**src/rtl/dma_apb_cfg_slave.sv**
```systemverilog
// APB3/APB4 completer for the DMA channel configuration register bank.
// Optional privilege check enabled by defining DMA_APB_PROT_CHECK_EN.
module dma_apb_cfg_slave #(
  parameter int                WIDTH      = 32,
  parameter int                ADDR_W     = 12,
  parameter logic [ADDR_W-1:0] MAX_ADDR   = 'h090,
  parameter int                EXTRA_WAIT = 0
) (
  input  logic                 clk,
  input  logic                 resetn,
  input  logic                 psel,
  input  logic                 penable,
  input  logic                 pwrite,
  input  logic [ADDR_W-1:0]    paddr,
  input  logic [WIDTH-1:0]     pwdata,
  input  logic [WIDTH/8-1:0]   pstrb,
  input  logic [2:0]           pprot,
  output logic [WIDTH-1:0]     prdata,
  output logic                 pready,
  output logic                 pslverr,
  output logic                 cfg_wr_en,
  output logic                 cfg_rd_en,
  output logic [WIDTH-1:0]     cfg_addr,
  output logic [WIDTH-1:0]     cfg_wdata,
  input  logic [WIDTH-1:0]     cfg_rdata
);

  typedef enum logic [1:0] {IDLE, STROBE, WAIT, RESP} state_t;

  localparam logic [2:0] WAIT_LOAD = (EXTRA_WAIT > 0) ? 3'(EXTRA_WAIT - 1) : 3'd0;

  state_t              state_reg, state_next;
  logic [2:0]          cnt_reg, cnt_next;
  logic                abort_reg, abort_next;
  logic                write_reg;
  logic                err_reg;
  logic [ADDR_W-3:0]   addr_reg;
  logic [WIDTH-1:0]    wdata_reg;
  logic [WIDTH-1:0]    prdata_reg;

  logic setup;
  logic err_now;
  logic wr_strobe, rd_strobe, ready;

  assign setup = psel & ~penable;

  // Every illegal access is decided at setup so the strobe can be suppressed.
  logic misaligned, out_of_range, ro_write, strb_bad, priv_bad;
  assign misaligned   = |paddr[1:0];
  assign out_of_range = paddr > MAX_ADDR;
  assign ro_write     = pwrite && (paddr == ADDR_W'('h080) || paddr == ADDR_W'('h08C) ||
                                   paddr == ADDR_W'('h090));
  assign strb_bad     = pwrite && (pstrb != '1);

`ifdef DMA_APB_PROT_CHECK_EN
  logic unused_prot;
  assign priv_bad    = ~pprot[0];
  assign unused_prot = ^pprot[2:1];
`else
  logic unused_prot;
  assign priv_bad    = 1'b0;
  assign unused_prot = ^pprot;
`endif

  assign err_now = misaligned | out_of_range | ro_write | strb_bad | priv_bad;

  always_ff @(posedge clk or negedge resetn) begin
    if (!resetn) begin
      state_reg  <= IDLE;
      cnt_reg    <= '0;
      abort_reg  <= 1'b0;
      write_reg  <= 1'b0;
      err_reg    <= 1'b0;
      addr_reg   <= '0;
      wdata_reg  <= '0;
      prdata_reg <= '0;
    end else begin
      state_reg <= state_next;
      cnt_reg   <= cnt_next;
      abort_reg <= abort_next;
      if (state_reg == IDLE && setup) begin
        write_reg <= pwrite;
        err_reg   <= err_now;
        addr_reg  <= paddr[ADDR_W-1:2];
        wdata_reg <= pwdata;
      end
      // Writes and errored transfers leave zero on prdata.
      if (state_reg == STROBE)
        prdata_reg <= rd_strobe ? cfg_rdata : '0;
    end
  end

  always_comb begin
    state_next = state_reg;
    cnt_next   = cnt_reg;
    abort_next = abort_reg;
    wr_strobe  = 1'b0;
    rd_strobe  = 1'b0;
    ready      = 1'b0;
    case (state_reg)
      IDLE: begin
        abort_next = 1'b0;
        if (setup)
          state_next = STROBE;
      end
      STROBE: begin
        wr_strobe = write_reg & ~err_reg;
        rd_strobe = ~write_reg & ~err_reg;
        if (!psel)
          abort_next = 1'b1;
        if (EXTRA_WAIT > 0) begin
          state_next = WAIT;
          cnt_next   = WAIT_LOAD;
        end else begin
          state_next = RESP;
        end
      end
      WAIT: begin
        if (!psel)
          abort_next = 1'b1;
        if (cnt_reg == 3'd0)
          state_next = RESP;
        else
          cnt_next = cnt_reg - 3'd1;
      end
      RESP: begin
        // A master that dropped psel mid-transfer gets no completion.
        ready      = ~abort_reg;
        state_next = IDLE;
      end
      default: state_next = IDLE;
    endcase
  end

  assign pready    = ready;
  assign pslverr   = ready & err_reg;
  assign prdata    = prdata_reg;
  assign cfg_wr_en = wr_strobe;
  assign cfg_rd_en = rd_strobe;
  assign cfg_addr  = WIDTH'({addr_reg, 2'b00});
  assign cfg_wdata = wdata_reg;

endmodule

```
**config.mk**
```make
export PLATFORM = ihp-sg13g2
export DESIGN_NAME = dma_apb_cfg_slave
export DESIGN_NICKNAME = d
export VERILOG_FILES = /design/src/rtl/dma_apb_cfg_slave.sv
export SDC_FILE = /design/constraint.sdc
export NUM_CORES = 1
export LEC_CHECK = 0
export BUFFER_PORTS_ARGS = -buffer_cell sg13g2_buf_2
export CORE_MARGIN = 20
export CORE_UTILIZATION = 29
export DETAILED_ROUTE_END_ITERATION = 12
export GPL_ROUTABILITY_DRIVEN = 1
export PLACE_DENSITY = 0.65
export SETUP_SLACK_MARGIN = 0.3
export SYNTH_ARGS = -nofsm -noshare
export SYNTH_HDL_FRONTEND = slang
export SYNTH_SLANG_ARGS = --single-unit
export TNS_END_PERCENT = 10
```
**constraint.sdc**
```tcl
create_clock -name clk -period 2.4 [get_ports clk]
set_clock_uncertainty 0.15 [all_clocks]
set_input_delay 0 -clock clk [delete_from_list [all_inputs] [get_ports clk]]
set_output_delay 0 -clock clk [all_outputs]
set_load 0.05 [all_outputs]
```
Yosys cells after proc, flatten, opt, wreduce, memory -nomap -nowiden
Index checks and enable logic that the tools add are counted.

$add $sub $neg: 1. Reductions and logical operators: 13. Order comparisons: 1. Bitwise operators: 12. Multiplexer cells: 9. Equal/unequal tests: 10.

Operator list (number): 12-bit by 8-bit equality test with 1-bit output (second input constant) (3); 32-bit two-way mux (1); 12-bit by 8-bit > comparator with 1-bit output (second input constant) (1); 2-bit case mux with 4 select lines (1); 2-bit != test (second input constant) (3); 2-bit AND reduction (3); 1-bit NOT (5); 1-bit bitwise AND (4); 2-bit equality test (second input constant) (2); 1-bit two-way mux (4); 2-bit two-way mux (2); 4-bit != test (second input constant) (1); 2-bit OR reduction (2); 1-bit logical AND (3); 3-bit logical NOT (1); 1-bit bitwise OR (3); 3-bit by 1-bit subtractor with 3-bit output (second input constant) (1); 2-bit by 1-bit equality test with 1-bit output (second input constant) (1); 2-bit logical NOT (1); 1-bit logical OR (2); 1-bit case mux with 2 select lines (1); 2-bit nonzero test (1).

Input port bits: 88. Word-level logic and storage cells: 54. Output and inout port bits: 100. Register bits after elaboration: 82.

Logic depth before layout (Yosys ltp)
Gate-level depths: netlist of run 1.

Depth in word-level cells: 6. Mapped depth: 6. Gate-level depth less buffers: 4.

Worst setup path before layout of run 1
No wires, ideal clock.

Path type: flip-flop to output port. Start point: reg state_reg[1]. End point: out cfg_wr_en. Path buffers: 2. Required time: 2250 ps. Arrival time: 1002 ps. Stages on the path, launching flop included: 5. Slack: 1248 ps. Cells stage by stage: dfrbpq_1 > nand2b_1 > buf_4 > buf_1 > nor3_1.

Cells in the longest elaborated chain, start to end: 2.

Ends and longest elaborated chain: from (decl) (RTL line 32) `state_t state_reg, state_next;`; from (signal assigned) (RTL line 78) `state_reg <= state_next;`; 2-bit by 1-bit equality test with 1-bit output (RTL line 100) `case (state_reg)`; 1-bit two-way mux (RTL line 100); to (decl) (RTL line 21) `output logic cfg_wr_en,`.

No other way between the ends.

Worst setup path in the final report of run 1
Start point: in paddr[0]. End point: reg err_reg.

Cells in the longest elaborated chain, start to end: 6. Elaborated cells on any way between the ends: 11. Classes of those cells: 1 x order compare; 3 x eq/ne; 3 x bitwise; 4 x reduce/logical.

Ends and longest elaborated chain: from (decl) (RTL line 14) `input logic [ADDR_W-1:0] paddr,`; branches (longest 4 deep; another with 12-bit by 8-bit > comparator with 1-bit output); 1-bit bitwise OR (*) (2 in a row) (RTL line 65) `assign err_now = misaligned | out_of_range | ro_write | strb_bad | priv_bad;`; to (signal assigned) (RTL line 83) `err_reg <= err_now;`; to (decl) (RTL line 36) `logic err_reg;`.

Every way passes the cells marked *. A chain may end at the register's enable or synchronous reset.

==> results.toml, run 1 <==
[sta]
grt_setup_unrepaired = "false"
worst_case_headroom_to_the_max_slew_limit_pct = 90.0
max_clock_freq_mhz = 612
tightest_slew_ps = 252
final_period_minus_worst_setup_slack_ps = 1630
timing.final.crit_share_pct = 68.0
setup-violations-final = 0
setup-tns-final_ps = 0
fanout_violations = 1
timing_max_transition_violations_final = 0
report.final.hold_viol_count = 0

[synthesis]
synth-warning-count = 1
syn-instance-count = 265
synth_seq_area_share_pct = 66.8
synth-seq-cells = 82
synthMostInstantiatedCell = "dfrbpq_1"
synth_top_cells_by_count = "82 x dfrbpq_1, 43 x mux2_1, 36 x inv_1"
netlist-cell-type-count = 24
syn_avg_cell_area_sq_um = 22.7
netlist.top_cell.by_area = "dfrbpq_1"
synthFlopType = "dfrbpq_1"
synth_area_leaders = "dfrbpq_1 67%, mux2_1 13%, a22oi_1 6.1%"
synth_area_sq_mm = 0.00601
yosysTopAreaCellShare_pct = 66.8

[die]
floorplan.core_area_sq_mm = 0.0201
floorplan.die_area_sq_mm = 0.0339
top_level_ports = 188
well_tap_count = 0
placement_rows = 37
die_x_microns = 184
initial_utilization_pct = 30.0
chipHeight_microns = 184

[grt]
grt_use_total_pct = 6.26
first_global_vias = 3038
grt_max_degree = 17
number_of_antenna_violations_at_the_first_check_in_global_routing = 0
grt_first_pass_wirelength_microns = 23200
globalRoute.totalOverflow = 0

[cells_and_area]
final_cell_area_excluding_filler_cells_sq_mm = 0.00967
n_antenna_cell = 0
fin_nets = 629
area_growth_syn_to_layout_pct = 60.7
post_route_cells_drive_above_1_share_pct = 32.9

[route]
route.antenna.remaining_nets = 0
first_iter_violations = 95
drtPass1Iterations = 4
wire_per_inst_microns = 28.9
viasPerCell = 5.01
route.final.wire_length_microns = 16000
routed-via-count = 2769
remaining_drc_errors = 0

[run]
drv.max_cap_violation_count = 0

[cts]
cts_tree = "built"
clockRootBuffer = "buf_8"
path_clk_slew_ps = 30
cts_max_path_buffers = 2
number_of_buffers_inserted_during_clock_tree_synthesis = 17
clock_sinks = 82
resize_count_post_cts = 0
htree_num_levels = 4
clk_latency_ps = 290

[power]
vdd_ir_max_v = 0.00652
fin_total_pwr_mw = 5.44
total_leakage_power_nw = 739
power-per-cell-area_mw_per_mm2 = 563

[placed_design]
portBuffers = 162
place.gp.congestion = 0.587
dpl_cell_area_sq_mm = 0.00752
dp.final_hpwl_microns = 11700

[outcome]
violations = "max-fanout violations"
run_status = "finished, violations left"

[setup_path]
r2r_setup_slk_ps = 890
required_ps = 2410
critPathKind = "input port to register"
worst_setup_path_end_kind = "register"
cp-start-kind = "input port"
data_arrival_time_of_the_critical_path_ps = 1640
cp_max_fo = 1

[hold_path]
holdCritPathClass = "input port to register"
==> report_power, final <==
group / internal, mW / total (mW) / switching, mW
Sequential: 2.37 / 2.51 / 0.132
Clock: 1.01 / 1.46 / 0.450
Combinational: 0.528 / 1.47 / 0.946
Total: 3.92 / 5.44 / 1.53
==> kinds of logic after synthesis <==
kind of cell	count (synthesis)	synth area share, %
muxes	43	13.0
other	1	0.121
buffers and inverters	70	8.54
AOI/OAI and AO/OA	40	7.25
and+or+nand+nor	29	4.31
DFF	82	66.8
==> cell usage in the layout (no fill, tap or decap), drive strengths merged <==
cell type and instances:
a221oi 1, o21ai 1, a21oi 2, buf 206, a21o 2, nor2 7, or2 1, nor2b 2
nor4 1, or4 1, a22oi 34, mux2 43, and2 1, dfrbpq 82, inv 50, nand4 1
dlygate4sd3 81, nor3 6, tielo 22, nand2 4, nand2b 5
==> final cells by class <==
class,count,area [sq um]
tie cells,22,160
inverters,36,196
fillers,1121,10400
clock buffers,17,749
flip-flops and latches,82,4020
clock inverters,14,76.2
multi-input cells,112,1480
repair buffers,270,2990
==> routing by layer <==
metal | share of wire, % | routed length, microns | vias to the layer above | GRT usage (%)
Metal5 | 0 | 0 | - | 0
Metal4 | 1.0 | 160 | 0 | 0.0938
Metal3 | 47 | 7500 | 24 | 10.4
Metal2 | 52 | 8300 | 1255 | 15.1
Metal1 | - | - | 1490 | -
==> worst max-delay path, stage by stage <==
cell           delay, ps
dlygate4sd3_1        370
buf_2                 90
nor4_1               180
dlygate4sd3_1        420
nand2_1               60
nor3_1                90
dlygate4sd3_1        390
a22oi_1               50
==> final timing paths <==
| kind | startpoint | end | cells after the start |
|---|---|---|---|
| worst max-delay path | paddr[0] | err_reg | 8 |
| worst min-delay path | penable | err_reg | 4 |
| worst max register to register | state_reg[0] | cfg_wdata[2] | 5 |
| worst min register to register | abort_reg | abort_reg | 2 |
| max in group asynchronous | resetn | prdata[18] | 5 |
| min in group asynchronous | resetn | cfg_wdata[12] | 2 |
==> per-stage QoR <==
stage	std cells	hold WS (ps)	worst slack, ps	util [%]
floorplan	286	-53.0	1250	-
detailed placement	441	31.7	895	37.5
finish	553	20.6	767	48.2
global route	553	38.0	680	48.2
CTS	553	11.3	811	48.2
global placement	441	27.8	941	37.5
==> timing repair <==
action                                  CTS  global route
setup buffers                             0             0
hold buffers                             81             0
endpoints found under the hold margin    95             0
endpoints found under the setup margin    0             0
Note: power is estimated with default switching activity, not from simulation.
==> run 2, diff against run 1 <==
- PLACE_DENSITY: 0.65 -> 0.67
- clock period: 2.4 -> 1.5 ns (I/O delays scaled with it)
==> run 2 against run 1 <==
Against the previous run:
- the run still ends with max-fanout violations unresolved
- sequential share of layout area shrank 1.3 points
- non-clock buffer count grew 15
- count of clock-buffer cells in the layout is the same
- global-route usage grew 0.14 points
- combinational power grew 72%
- total power grew 63%
- final cell count grew 2.7%
- routed wire length grew 1.6%
- critical endpoint unchanged
- largest cell class unchanged
==> results.toml, run 2 (synthesis gave the netlist of run 1 again) <==
[die]
chipHeight_microns = 184
well_tap_count = 0
floorplan.core_area_sq_mm = 0.0201
placement_rows = 37
top_level_ports = 188
die_x_microns = 184
initial_utilization_pct = 30.0
floorplan.die_area_sq_mm = 0.0339

[hold_path]
hold_path_depth = 4
holdCritPathClass = "input port to register"
worst_hold_path.endpoint = "prdata[29]"
worst_min_path_start = "cfg_rdata[29]"

[placed_design]
dp.cells = 447
place.gp.congestion = 0.595
dp.final_hpwl_microns = 11800
portBuffers = 162

[route]
wire_per_inst_microns = 28.6
routed-via-count = 2862
route.antenna.remaining_nets = 0
viasPerCell = 5.04
route.final.wire_length_microns = 16200
remaining_drc_errors = 0
drtPass1Iterations = 4
first_iter_violations = 143

[sta]
tightest_slew_ps = 234
final_period_minus_worst_setup_slack_ps = 1170
setup-tns-final_ps = 0
fanout_violations = 1
report.final.hold_viol_count = 0
grt_setup_unrepaired = "true"
timing.final.crit_share_pct = 77.7
setup-violations-final = 0
max_clock_freq_mhz = 858
worst_case_headroom_to_the_max_slew_limit_pct = 90.7
timing_max_transition_violations_final = 0

[setup_path]
r2r_setup_slk_ps = 340
worst_setup_path_end_kind = "register"
timing.critical_path.cells = "dlygate4sd3_1 -> buf_2 -> nand4_1 -> dlygate4sd3_1 -> and2_1 -> nor3_1 -> a22oi_1"
critPathMostFrequentCell = "dlygate4sd3_1"
data_arrival_time_of_the_critical_path_ps = 1180
worst_r2r_startpoint = "state_reg[1]"
required_ps = 1510
cp_max_fo = 1
critPathMaxStageDelay_ps = 420
r2r_end = "cfg_wdata[3]"
critPathKind = "input port to register"
r2r.worst_path.cells = 7
crit_path_top_delay_cell = "dlygate4sd3_1"
cp-start-kind = "input port"

[power]
vdd_ir_max_v = 0.00820
power-per-cell-area_mw_per_mm2 = 891
total_leakage_power_nw = 733
fin_total_pwr_mw = 8.90

[cells_and_area]
area_growth_syn_to_layout_pct = 66.0
post-route-util_pct = 49.7
layoutNonFillerInstCount = 568
n_fill_cell = 1074
layout_common_cells = "167 x buf_2, 82 x dlygate4sd3_1, 80 x dfrbpq_1"
fin_nets = 644
final_common_cell = "buf_2"
multi_input_area_sq_mm = 0.00149
post_route_cells_drive_above_1_share_pct = 35.4
sequential_cell_area_sq_mm = 0.00402
n_antenna_cell = 0

[grt]
number_of_antenna_violations_at_the_first_check_in_global_routing = 0
grt_max_degree = 17
globalRoute.totalOverflow = 0
grt_first_pass_wirelength_microns = 23700
grt_use_total_pct = 6.40
first_global_vias = 3176

[cts]
cts_max_path_buffers = 2
clockRootBuffer = "buf_8"
cts_tree = "built"
path_clk_slew_ps = 30
number_of_buffers_inserted_during_clock_tree_synthesis = 17
clk_latency_ps = 290
clock_sinks = 82
htree_num_levels = 4

[outcome]
violations = "max-fanout violations"
run_status = "finished, violations left"

[run]
drv.max_cap_violation_count = 0
## run 2: cell count changes in the layout (fill, tap and decap cells not counted)
cell,before,now
buf_8,1,8
buf_2,164,167
buf_4,0,3
dfrbpq_1,82,80
dfrbpq_2,0,2
buf_16,16,17
dlygate4sd3_1,81,82
nand2b_1,5,4
nand2b_2,0,1
nor2_1,7,6
nor2_2,0,1
nor3_1,5,4
nor3_2,1,2
## run 2: worst max-delay path: cells and delay by family
family | cells | cell delay [ps]
buffers and inverters | 3 | 840
AO/OA/AOI/OAI | 1 | 70
AND/OR/NAND/NOR | 3 | 270
## run 2: per-stage QoR
step / hold slack (ps) / cell area [sq um] / setup slack (ps)
floorplan: -53.0 / 6170 / 348
global placement: 26.5 / 7630 / 226
detailed placement: 30.9 / 7630 / 194
CTS: 88.9 / 9890 / 239
global route: 96.0 / 9980 / 270
finish: 115 / 9980 / 334
## run 2: worst max path at each step
stage / from / endpoint / slack, ps
after global placement: state_reg[0] / cfg_wdata[3] / 230
final: pstrb[0] / err_reg / 330
after detailed placement: state_reg[0] / cfg_wdata[3] / 190
after global routing: state_reg[1] / cfg_wr_en / 270
after floorplan: state_reg[1] / cfg_wr_en / 350
after CTS: state_reg[1] / cfg_wr_en / 240
## run 2: power breakdown
group | switching [mW] | internal (mW)
logic | 1.56 | 0.977
registers | 0.222 | 3.81
clock network | 0.715 | 1.62
## run 2: timing repair
action / 4_1_cts / 5_1_grt
hold buffers: 82 / 0
setup buffers: 4 / 4
pin swaps: 1 / 1
endpoints found under the hold margin: 84 / 0
resized for setup: 11 / 10
setup endpoints to repair: 49 / 22
## run 2: metal layers
metal | GRT usage (%) | routed length [microns] | up-vias
Metal1 | - | - | 1519
Metal2 | 15.6 | 8400 | 1308
Metal3 | 10.5 | 7540 | 35
Metal4 | 0.147 | 278 | 0
Metal5 | 0 | 0 | -
## run 2: area by class of cell
class / count / area share (%)
clock inverters: 14 / 0.763
tie cells: 22 / 1.60
clock buffers: 17 / 7.50
flip-flops and latches: 82 / 40.3
repair buffers: 285 / 32.9
multi-input cells: 112 / 15.0
inverters: 36 / 1.96
==> run 3, diff against run 2 <==
- clock period: 1.5 -> 0.9 ns (I/O delays scaled with it)
==> run 3 against run 2 <==
Against the previous run:
- the flow finishes with violations (negative hold slack, max-fanout violations, negative setup slack)
- combinational power up 79%
- cell area up 7.7%
- critical path depth down 2
- largest power group unchanged
==> results.toml, run 3 (synthesis gave the netlist of run 1 again) <==
[setup_path]
required_ps = 750
critPathKind = "register to primary output"
data_arrival_time_of_the_critical_path_ps = 1030
worst_setup_path_end_kind = "primary output"
cp_max_fo = 2
r2r.worst_path.cells = 6
cp-start-kind = "register"

[route]
metal2_length_microns = 9220
metal3_length_microns = 7530
remaining_drc_errors = 0
first_iter_violations = 136
metal4_wirelength_microns = 202
routed-via-count = 2859
wire_per_inst_microns = 29.2
maxUsedRoutingLayer = "Metal4"
drtPass1Iterations = 4
viasPerCell = 4.92
route.final.wire_length_microns = 17000
route.antenna.remaining_nets = 0

[cells_and_area]
n_antenna_cell = 0
fin_nets = 657
post_route_cells_drive_above_1_share_pct = 42.2
layout_common_cells = "150 x buf_2, 75 x dlygate4sd3_1, 66 x dfrbpq_1"
n_fill_cell = 982
post-route-util_pct = 53.6
area_growth_syn_to_layout_pct = 78.8
final_common_cell = "buf_2"

[run]
drv.max_cap_violation_count = 0

[grt]
number_of_antenna_violations_at_the_first_check_in_global_routing = 0
globalRoute.totalOverflow = 0
grt_use_total_pct = 6.68
grt_max_degree = 17
grt_first_pass_wirelength_microns = 24600
first_global_vias = 3192

[outcome]
run_status = "finished, violations left"
violations = "negative hold slack, max-fanout violations, negative setup slack"

[cts]
cts_hold_buf = 75
clockRootBuffer = "buf_8"
clk_latency_ps = 290
cts_max_path_buffers = 2
cts_tree = "built"
clock_sinks = 82
path_clk_slew_ps = 30
number_of_buffers_inserted_during_clock_tree_synthesis = 17
htree_num_levels = 4

[die]
top_level_ports = 188
placement_rows = 37
well_tap_count = 0
initial_utilization_pct = 30.0
floorplan.die_area_sq_mm = 0.0339
die_x_microns = 184
chipHeight_microns = 184
floorplan.core_area_sq_mm = 0.0201

[sta]
timing_max_transition_violations_final = 0
timing.final.crit_share_pct = 131
grt_setup_unrepaired = "true"
max_clock_freq_mhz = 849
fanout_violations = 1
tightest_slew_ps = 201
final_period_minus_worst_setup_slack_ps = 1180
postLayoutSetupSlackWorst_ps = -278
report.final.hold_viol_count = 22
setup-violations-final = 83
whs_ps = -156
worst_case_headroom_to_the_max_slew_limit_pct = 92.0

[placed_design]
portBuffers = 162
dp.final_hpwl_microns = 12300
place.gp.congestion = 0.597

[power]
power-per-cell-area_mw_per_mm2 = 1410
total_leakage_power_nw = 719
vdd_ir_max_v = 0.0119
fin_total_pwr_mw = 15.1

[hold_path]
hold_path_depth = 5
holdCritPathClass = "input port to register"
run 3: worst max-delay path, cell delays in order (launching register included):
cell and delay [ps]:
dfrbpq_1 170, nand2b_2 130, buf_8 90, buf_8 70
nor3_2 140, buf_8 140
run 3: timing repair:
| action | CTS | global route |
|---|---|---|
| endpoints found under the setup margin | 160 | 160 |
| cloned | 0 | 0 |
| pin swaps | 27 | 7 |
| endpoints found under the hold margin | 94 | 19 |
| resized for setup | 82 | 14 |
| setup buffers | 7 | 3 |
run 3: final timing paths:
| path | start | slack, ps | endpoint |
|---|---|---|---|
| worst max-delay path | state_reg[1] | -280 | cfg_wr_en |
| worst min-delay path | psel | -160 | abort_reg |
| worst max register to register | state_reg[1] | -240 | prdata[20] |
| worst min register to register | cnt_reg[2] | 150 | cnt_reg[2] |
| max in group asynchronous | resetn | 430 | cfg_wdata[7] |
| min in group asynchronous | resetn | -140 | cfg_wdata[3] |
run 3: metal layers:
layer	up-vias	GRT usage, %
Metal1	1549	-
Metal2	1282	16.8
Metal3	28	10.6
Metal4	0	0
Metal5	-	0
run 3: layout make-up:
class	instances	area (sq um)	area share, %
timing repair buffer	298	4000	37.2
sequential	82	4050	37.6
multi-input combinational	112	1520	14.2
clock buffer	17	749	6.97
inverter	36	196	1.82
tie	22	160	1.48
clock inverter	14	76.2	0.709
run 3: metrics by stage:
stage                     hold WS [ps]  TNS, ps  worst slack, ps  area [sq um]  cells
after floorplan                  -53.0    -9400             -196          6170    286
after global placement            26.6    -7390             -130          8040    465
after detailed placement          31.1    -8160             -157          8040    465
after CTS                         -166   -14340             -330         10700    578
after global routing              -156   -17390             -335         10800    581
final                             -156   -12580             -278         10800    581
run 3: where the power goes:
group / switching, mW / internal (mW) / total, mW
registers: 0.358 / 6.35 / 6.70
clock network: 1.19 / 2.70 / 3.89
logic: 2.67 / 1.86 / 4.53
total: 4.21 / 10.9 / 15.1
